`config.mk`:
```
export PLATFORM = asap7
export DESIGN_NAME = branch_resolve_update
export DESIGN_NICKNAME = d
export VERILOG_FILES = /design/src/rtl/branch_resolve_update.sv
export SDC_FILE = /design/constraint.sdc
export NUM_CORES = 1
export LEC_CHECK = 0
export ABC_AREA = 1
export BUFFER_PORTS_ARGS = -buffer_cell BUFx2_ASAP7_75t_R
export CORE_ASPECT_RATIO = 0.7
export CORE_UTILIZATION = 30
export CORNER = TC
export DETAILED_ROUTE_END_ITERATION = 7
export PLACE_DENSITY = 0.54
export SLEW_MARGIN = 20
export SYNTH_ARGS = -nofsm -noshare
export SYNTH_HDL_FRONTEND = slang
export SYNTH_SLANG_ARGS = --single-unit
```
`constraint.sdc`:
```
# times in ps, capacitances in fF
create_clock -name clk -period 515 [get_ports clk]
set_clock_uncertainty 20 [all_clocks]
set_input_delay 0 -clock clk [delete_from_list [all_inputs] [get_ports clk]]
set_output_delay 0 -clock clk [all_outputs]
set_load 0.5 [all_outputs]
```
`src/rtl/branch_resolve_update.sv`:
```
// branch_resolve_update
//   EX-stage branch resolution. Checks each resolved branch against the next
//   PC predicted at fetch. On a mispredict it raises a one-cycle fetch
//   redirect followed by a timed wrong-path flush. It also maintains the
//   global history register. Taken branches are queued to the BTB write port,
//   which uses a valid/ready handshake.
//
// Ports
//   clk, rst          clock (rising edge), synchronous active-high reset
//   ex_*              resolved branch from EX (valid, pc, taken, target, pred_pc)
//   ex_stall          combinational: branch not accepted, EX must hold
//   redirect_valid/pc one-cycle fetch redirect and the correct next PC
//   flush             squash younger instructions (redirect + flush window)
//   ghr               global history register
//   upd_*             BTB update head-of-queue (valid/ready + payload)
//   stat_branches/
//   stat_mispred      only with BRU_STATS_EN defined: accepted / mispredicted
//                     branch counters
//
// Build option: define BRU_STATS_EN to add the statistics counters.

module branch_resolve_update #(
    parameter int unsigned XLEN      = 32,
    parameter int unsigned GHR_W     = 8,
    parameter int unsigned TAG_LSB   = 12,
    parameter int unsigned QDEPTH    = 4,
    parameter int unsigned FLUSH_CYC = 2
) (
    input  logic                    clk,
    input  logic                    rst,
    input  logic                    ex_valid,
    input  logic [XLEN-1:0]         ex_pc,
    input  logic                    ex_taken,
    input  logic [XLEN-1:0]         ex_target,
    input  logic [XLEN-1:0]         ex_pred_pc,
    output logic                    ex_stall,
    output logic                    redirect_valid,
    output logic [XLEN-1:0]         redirect_pc,
    output logic                    flush,
    output logic [GHR_W-1:0]        ghr,
    output logic                    upd_valid,
    input  logic                    upd_ready,
    output logic [XLEN-1:0]         upd_pc,
    output logic [XLEN-TAG_LSB-1:0] upd_tag,
    output logic [XLEN-1:0]         upd_target,
    output logic [GHR_W-1:0]        upd_old_pattern,
    output logic [GHR_W-1:0]        upd_new_pattern
`ifdef BRU_STATS_EN
    ,
    output logic [31:0]             stat_branches,
    output logic [31:0]             stat_mispred
`endif
);

    localparam int unsigned PTR_W = (QDEPTH > 1) ? $clog2(QDEPTH) : 1;
    localparam int unsigned CNT_W = $clog2(QDEPTH + 1);
    localparam int unsigned FC_W  = (FLUSH_CYC > 1) ? $clog2(FLUSH_CYC) : 1;

    typedef struct packed {
        logic [XLEN-1:0]  pc;
        logic [XLEN-1:0]  target;
        logic [GHR_W-1:0] old_pat;
        logic [GHR_W-1:0] new_pat;
    } upd_entry_t;

    typedef enum logic [1:0] {
        IDLE     = 2'd0,
        REDIRECT = 2'd1,
        FLUSH    = 2'd2
    } state_t;

    state_t           state;
    state_t           state_nxt;
    logic [FC_W-1:0]  flush_cnt;

    upd_entry_t       fifo_mem [QDEPTH];
    logic [PTR_W-1:0] wr_ptr;
    logic [PTR_W-1:0] rd_ptr;
    logic [CNT_W-1:0] count;
    logic [CNT_W-1:0] count_nxt;

    logic [XLEN-1:0]  actual_next_c;
    logic             mispred_c;
    logic             in_idle_c;
    logic             fifo_full_c;
    logic             accept_c;
    logic             push_c;
    logic             pop_c;
    logic [GHR_W-1:0] ghr_shift_c;
    upd_entry_t       head_c;

    // Branch resolution and acceptance
    always_comb begin
        actual_next_c = ex_taken ? ex_target : XLEN'(ex_pc + XLEN'(4));
        mispred_c     = (actual_next_c != ex_pred_pc);
        in_idle_c     = (state == IDLE);
        fifo_full_c   = (count == CNT_W'(QDEPTH));
        // Wrong-path branches outside IDLE are dropped, never stalled.
        ex_stall      = ex_valid & ex_taken & fifo_full_c & in_idle_c;
        accept_c      = ex_valid & ~ex_stall & in_idle_c;
        push_c        = accept_c & ex_taken;
        pop_c         = upd_valid & upd_ready;
        ghr_shift_c   = {ghr[GHR_W-2:0], ex_taken};
        count_nxt     = CNT_W'(count + CNT_W'(push_c) - CNT_W'(pop_c));
    end

    // Next-state logic
    always_comb begin
        state_nxt = state;
        case (state)
            IDLE: begin
                if (accept_c && mispred_c) begin
                    state_nxt = REDIRECT;
                end
            end
            REDIRECT: begin
                state_nxt = (FLUSH_CYC == 1) ? IDLE : FLUSH;
            end
            FLUSH: begin
                if (flush_cnt == FC_W'(1)) begin
                    state_nxt = IDLE;
                end
            end
            default: begin
                state_nxt = IDLE;
            end
        endcase
    end

    // State register and registered redirect/flush outputs
    always_ff @(posedge clk) begin
        if (rst) begin
            state          <= IDLE;
            flush_cnt      <= '0;
            redirect_valid <= 1'b0;
            redirect_pc    <= '0;
            flush          <= 1'b0;
        end else begin
            state          <= state_nxt;
            redirect_valid <= (state_nxt == REDIRECT);
            flush          <= (state_nxt != IDLE);
            if (accept_c && mispred_c) begin
                redirect_pc <= actual_next_c;
            end
            // Loaded while redirecting; counts the remaining flush cycles.
            if (state == REDIRECT) begin
                flush_cnt <= FC_W'(FLUSH_CYC - 1);
            end else if (state == FLUSH) begin
                flush_cnt <= FC_W'(flush_cnt - FC_W'(1));
            end
        end
    end

    // Global history
    always_ff @(posedge clk) begin
        if (rst) begin
            ghr <= '0;
        end else if (accept_c) begin
            ghr <= ghr_shift_c;
        end
    end

    // BTB update queue; the count separates full from empty
    always_ff @(posedge clk) begin
        if (rst) begin
            wr_ptr    <= '0;
            rd_ptr    <= '0;
            count     <= '0;
            upd_valid <= 1'b0;
            for (int i = 0; i < int'(QDEPTH); i++) begin
                fifo_mem[i] <= '0;
            end
        end else begin
            if (push_c) begin
                fifo_mem[wr_ptr] <= '{pc: ex_pc, target: ex_target,
                                      old_pat: ghr, new_pat: ghr_shift_c};
                wr_ptr <= PTR_W'(wr_ptr + PTR_W'(1));
            end
            if (pop_c) begin
                rd_ptr <= PTR_W'(rd_ptr + PTR_W'(1));
            end
            count     <= count_nxt;
            upd_valid <= (count_nxt != '0);
        end
    end

    // Head of queue drives the update port; held while ready is low
    always_comb begin
        head_c          = fifo_mem[rd_ptr];
        upd_pc          = head_c.pc;
        upd_tag         = head_c.pc[XLEN-1:TAG_LSB];
        upd_target      = head_c.target;
        upd_old_pattern = head_c.old_pat;
        upd_new_pattern = head_c.new_pat;
    end

`ifdef BRU_STATS_EN
    // Accepted-branch and mispredict counters, wrapping at 2^32
    always_ff @(posedge clk) begin
        if (rst) begin
            stat_branches <= '0;
            stat_mispred  <= '0;
        end else if (accept_c) begin
            stat_branches <= stat_branches + 32'd1;
            if (mispred_c) begin
                stat_mispred <= stat_mispred + 32'd1;
            end
        end
    end
`endif

endmodule

```
Word level (Yosys, flattened, before mapping)
Memories as Yosys holds them, arrays and structs flattened. A register that Yosys moved wholly into a read port is not among the register bits. Index checks and enable logic that the tools add are counted.

$add $sub $neg: 6. Equal/unequal tests: 5. Muxes and demuxes: 16. Bitwise gates (word level): 8. Reductions and logical operators: 6.

Operators by type and width (number): $mux 80 (1); $reduce_or 80->1 (1); $add 32x3->32 const B (1); $mux 32 (1); $ne 32x32->1 (1); $mux 2 (5); $mux 1 (8); $and 1x1->1 (7); $pmux 2 s3 (1); $add 2x1->2 const B (2); $eq 2x1->1 const B (2); $reduce_bool 2->1 (2); $add 3x1->3 (1); $eq 3x3->1 const B (1); $reduce_bool 3->1 (1); $sub 3x1->3 (1); $eq 2x2->1 const B (1); $logic_not 2->1 (1); $logic_and 1x1->1 (1); $not 1->1 (1); $sub 1x1->1 const B (1).

Flip-flop bits (word level): 53. Bits in writable memories: 320. Input port bits: 101. Output and inout port bits: 144. Memories: 1.

Memories: fifo_mem (words 4, bits a word 80, rd ports 1, clocked after memory_dff 1, write ports 4, RTL line 76) `upd_entry_t fifo_mem [QDEPTH];`.

Longest topological paths before layout
Word-level depth: 12. Depth in mapped cells: 18.

Least setup slack after synthesis
Ideal clock, no wire load.

Path kind: in2reg. Start point: input port ex_pc[15]. End point: register redirect_pc[0]. Setup time: 21.5 ps. Data arrival time: 369.7 ps. Required time: 473.5 ps. Slack: 103.9 ps. Stages: 16. Buffers on the path: 2. Cell sequence: BUFx2 > NAND2x1 > NOR2x1 > NAND2x1 > NOR2x1 > NAND2x1 > AND2x2 > OAI21x1 > NAND2x1 > XNOR2x2 > NAND3x1 > NOR2x1 > AOI21x1 > BUFx6f > NAND2x1 > AOI21x1.

Longest elaborated chain between the ends: 4.

RTL lines: start, declared (RTL line 32) `input logic [XLEN-1:0] ex_pc,`; $add 32x3->32 (RTL line 94) `actual_next_c = ex_taken ? ex_target : XLEN'(ex_pc + XLEN'(4));`; $mux 32 (RTL line 94); $ne 32x32->1 (RTL line 95) `mispred_c = (actual_next_c != ex_pred_pc);`; $logic_and 1x1->1 (RTL line 142) `if (accept_c && mispred_c) begin`; end signal, assigned (RTL line 143) `redirect_pc <= actual_next_c;`; end, declared (RTL line 38) `output logic [XLEN-1:0] redirect_pc,`.

Every way passes these cells. A chain may end at the register's enable or synchronous reset.

Final worst setup path
Start point: input port ex_pc[3]. End point: register redirect_pc[31].

Longest elaborated chain between the ends: 4.

RTL lines (RTL line): $add 32x3->32 (*) (94); $mux 32 (*) (94); $ne 32x32->1 (95); $logic_and 1x1->1 (142).

Every way passes the cells marked *; elsewhere a longest branch is shown, timed or not.

==> impl_metrics.json <==
{
  "postCtsResizedCells": 0,
  "slew_limit_fails": 0,
  "clockPowerShare": 0.313,
  "post-route-worst-setup-slack_ps": 16.2,
  "hold_viol": 0,
  "postCtsSetupRepairBufs": 0,
  "hold_path_depth": 7,
  "layout-drive-gt1-share": 0.307,
  "critPathLaunchType": "input pin",
  "final_wtd_congestion": 0.570,
  "fmax_ghz": 2.00,
  "totalWireLength_mm": 8.71,
  "drtIter0Drc": 302,
  "leakage_nw": 274,
  "post-route-min-period_ps": 499,
  "detail_routed_via_count_per_cell": 7.54,
  "hold_buffers": 402,
  "portBuffers": 244,
  "coreArea_um2": 869,
  "total_number_of_vias": 22200,
  "globalRouteOverflowTotal": 0,
  "worst_ir_drop_vdd_v": 0.00293,
  "mappedNetlistNets": 2300,
  "netSwitchingFraction": 0.309,
  "m2_length_mm": 3.62,
  "synth_sequential_area_ratio": 0.383,
  "antenna_left": 0,
  "required_ps": 565,
  "clockRootBuffer": "BUFx8_ASAP7_75t_R",
  "wl_per_cell_um": 2.96,
  "finalNetCount": 2802,
  "r2r_cells": 8,
  "cts.clk_slew.worst_paths_ps": 23,
  "tritoncts_num_sinks": 346,
  "globalRoute.busiestLayer": "M2",
  "synthesis.yosys.warnings": 1,
  "critical_path.endpoint_type": "flop",
  "place_hpwl_mm": 5.60,
  "min_path_type": "input pin to flop",
  "netlist_area_um2": 263,
  "postSynthRegisterBits": 346,
  "netlist_instances": 2198,
  "slew_headroom": 0.290,
  "worst_skew_pair_latency_ps": 93,
  "worst_pin_slew_ps": 227,
  "rsz_0062_raised_after_global_routing": "false",
  "tns_ps": 0,
  "gr-usage-m4": 0.0407,
  "arrival_ps": 549,
  "grt_first_pass_wirelength_mm": 12.4,
  "drc": 0,
  "tritoncts": "done",
  "cell_internal_pwr_mw": 1.54,
  "grt_util_m3": 0.186,
  "avgSynthCellArea_um2": 0.120,
  "m3_wl_post_dr_mm": 3.71,
  "use_m2": 0.255,
  "layout_worst_path_cycle_share": 0.969,
  "initial_core_util": 0.303,
  "via_count_of_the_first_global_routing_pass": 19700,
  "cts-buffers-inserted": 21,
  "drtPass1Iterations": 4,
  "comb_power_share": 0.294,
  "cts_htree_levels": 1,
  "die-height_um": 26.8,
  "grt_max_degree": 98,
  "wl_m4_mm": 1.13,
  "fp.dieW_um": 37.4,
  "switching_power_mw": 0.685,
  "grtUsageTotal": 0.102,
  "max-cap-violations": 0,
  "cts_max_path_buffers": 3,
  "placement_rows": 91,
  "outcome": "completed",
  "pre_cts_slack_ps": 40.7,
  "cellPowerDensity_mw_per_mm2": 7020,
  "layout-area-overhead-vs-synth_pct": 20.2,
  "critical_path.max_fanout": 19,
  "dieArea_mm2": 0.00100,
  "antenna-diode-count": 0,
  "top_level_ports": 245,
  "postLayoutCoreUtil": 0.364,
  "ys_types": 29,
  "share_seq_of_total_power": 0.393,
  "cp_class": "input pin to flop",
  "num-fill-cells": 4193,
  "finalSetupViolations": 0
}
[through the flow]
| step | total power, mW | cells | cell area, µm² | hold WS, ps |
|---|---|---|---|---|
| global route | 2.28 | 2942 | 316 | 1.33 |
| global placement | 1.50 | 2502 | 276 | 15.5 |
| finish | 2.22 | 2942 | 316 | 2.80 |
| CTS | 2.23 | 2941 | 316 | 0.0386 |
| detailed placement | 1.50 | 2502 | 276 | 15.5 |
| floorplan | 1.33 | 2198 | 263 | -13.4 |
[synthesized netlist by cell type]
| library cell | n | area (µm²) |
|---|---|---|
| AND2x2_ASAP7_75t_R | 33 | 2.89 |
| AND2x4_ASAP7_75t_R | 2 | 0.292 |
| AND3x1_ASAP7_75t_R | 45 | 3.94 |
| AO21x1_ASAP7_75t_R | 343 | 30.0 |
| AO22x1_ASAP7_75t_R | 144 | 18.9 |
| AO32x1_ASAP7_75t_R | 108 | 12.6 |
| AOI21x1_ASAP7_75t_R | 69 | 8.05 |
| BUFx2_ASAP7_75t_R | 184 | 13.4 |
| BUFx3_ASAP7_75t_R | 7 | 0.612 |
| BUFx4f_ASAP7_75t_R | 3 | 0.350 |
| BUFx6f_ASAP7_75t_R | 6 | 0.875 |
| BUFx8_ASAP7_75t_R | 1 | 0.175 |
| DFFHQNx1_ASAP7_75t_R | 346 | 101 |
| FAx1_ASAP7_75t_R | 1 | 0.204 |
| INVx1_ASAP7_75t_R | 382 | 16.7 |
| INVx2_ASAP7_75t_R | 1 | 0.0583 |
| NAND2x1_ASAP7_75t_R | 199 | 17.4 |
| NAND2x2_ASAP7_75t_R | 7 | 1.02 |
| NAND3x1_ASAP7_75t_R | 19 | 3.05 |
| NOR2x1_ASAP7_75t_R | 134 | 11.7 |
| NOR2x2_ASAP7_75t_R | 6 | 0.875 |
| NOR3x1_ASAP7_75t_R | 12 | 1.92 |
| OA21x2_ASAP7_75t_R | 20 | 2.04 |
| OAI21x1_ASAP7_75t_R | 86 | 10.0 |
| OR2x2_ASAP7_75t_R | 14 | 1.22 |
| OR3x1_ASAP7_75t_R | 3 | 0.262 |
| OR4x1_ASAP7_75t_R | 1 | 0.102 |
| XNOR2x2_ASAP7_75t_R | 8 | 1.28 |
| XOR2x2_ASAP7_75t_R | 14 | 2.25 |
[cell families (layout without fill, tap and decap cells)]
logic type,Yosys count,in the layout,synth area share
compound gates,770,770,0.310
simple gates,475,475,0.170
xor+xnor,22,22,0.0134
fa+ha+maj,1,1,0.000776
flops,346,346,0.383
buf+inv,584,1100,0.122
[registers in the layout, summed over array words and instances (netlist names), named ones only]
register / cells
fifo_mem: 292
redirect_pc: 32
ghr: 8
count: 3
rd_ptr: 2
state: 2
wr_ptr: 2
flush: 1
flush_cnt: 1
upd_valid: 1
[final timing paths]
| path | start | end | slack (ps) |
|---|---|---|---|
| max reg2reg | count[1] | fifo_mem[3][54] | 59 |
| min | ex_target[28] | fifo_mem[0][44] | 3 |
| min reg2reg | fifo_mem[3][0] | fifo_mem[3][0] | 34 |
| max | ex_pc[3] | redirect_pc[31] | 16 |
[power groups by stage]
stage          combinational (mW)  clock (mW)  sequential [mW]
6_report                    0.654       0.695            0.873
2_1_floorplan               0.436           0            0.899
3_5_place_dp                0.601           0            0.902
4_1_cts                     0.654       0.697            0.874
3_3_place_gp                0.598           0            0.902
5_1_grt                     0.688       0.720            0.872
[worst max-delay path: stages]
cell and delay, ps:
BUFx2_ASAP7_75t_R 15, BUFx2_ASAP7_75t_R 17, BUFx2_ASAP7_75t_R 17, BUFx2_ASAP7_75t_R 18
BUFx2_ASAP7_75t_R 18, BUFx2_ASAP7_75t_R 29, NAND2x2_ASAP7_75t_R 26, NOR2x2_ASAP7_75t_R 29
NAND2x2_ASAP7_75t_R 40, NOR2x2_ASAP7_75t_R 31, NAND2x2_ASAP7_75t_R 22, NOR2x1_ASAP7_75t_R 14
OAI21x1_ASAP7_75t_R 22, NAND2x2_ASAP7_75t_R 13, XOR2x2_ASAP7_75t_R 37, NOR2x2_ASAP7_75t_R 9
BUFx2_ASAP7_75t_R 22, NAND2x2_ASAP7_75t_R 14, BUFx2_ASAP7_75t_R 21, INVx2_ASAP7_75t_R 7
AOI21x1_ASAP7_75t_R 38, BUFx6f_ASAP7_75t_R 44, NAND2x1_ASAP7_75t_R 16, AOI21x1_ASAP7_75t_R 14
[metal layers]
layer	share of wire	vias up
M7	0	-
M6	0.00046	0
M5	0.029	4
M4	0.13	212
M3	0.43	1607
M2	0.42	12100
M1	-	8235
[layout make-up]
type                       instances  area (µm²)  area share
clock buffer                      29        8.79      0.0278
tap                              228        6.65      0.0210
inverter                         383        16.9      0.0535
multi-input combinational       1268         130       0.411
sequential                       346         101       0.319
timing repair buffer             680        51.2       0.162
clock inverter                     8        1.60     0.00507
[cell usage in the layout (no fill, tap or decap), types with 3 or more instances in the layout]
cell type / netlist / routed
BUFx2_ASAP7_75t_R: 184 / 647
INVx1_ASAP7_75t_R: 382 / 374
DFFHQNx1_ASAP7_75t_R: 346 / 344
AO21x1_ASAP7_75t_R: 343 / 343
NAND2x1_ASAP7_75t_R: 199 / 199
AO22x1_ASAP7_75t_R: 144 / 144
NOR2x1_ASAP7_75t_R: 134 / 134
AO32x1_ASAP7_75t_R: 108 / 108
OAI21x1_ASAP7_75t_R: 86 / 86
AOI21x1_ASAP7_75t_R: 69 / 69
AND3x1_ASAP7_75t_R: 45 / 45
AND2x2_ASAP7_75t_R: 33 / 33
BUFx3_ASAP7_75t_R: 7 / 21
OA21x2_ASAP7_75t_R: 20 / 20
NAND3x1_ASAP7_75t_R: 19 / 19
BUFx16f_ASAP7_75t_R: 0 / 18
XOR2x2_ASAP7_75t_R: 14 / 14
OR2x2_ASAP7_75t_R: 14 / 14
NOR3x1_ASAP7_75t_R: 12 / 12
BUFx6f_ASAP7_75t_R: 6 / 10
XNOR2x2_ASAP7_75t_R: 8 / 8
INVx2_ASAP7_75t_R: 1 / 7
NAND2x2_ASAP7_75t_R: 7 / 7
NOR2x2_ASAP7_75t_R: 6 / 6
BUFx24_ASAP7_75t_R: 0 / 6
OR3x1_ASAP7_75t_R: 3 / 3
INVx3_ASAP7_75t_R: 0 / 3
BUFx8_ASAP7_75t_R: 1 / 3
(Power assumes the default switching activity.)
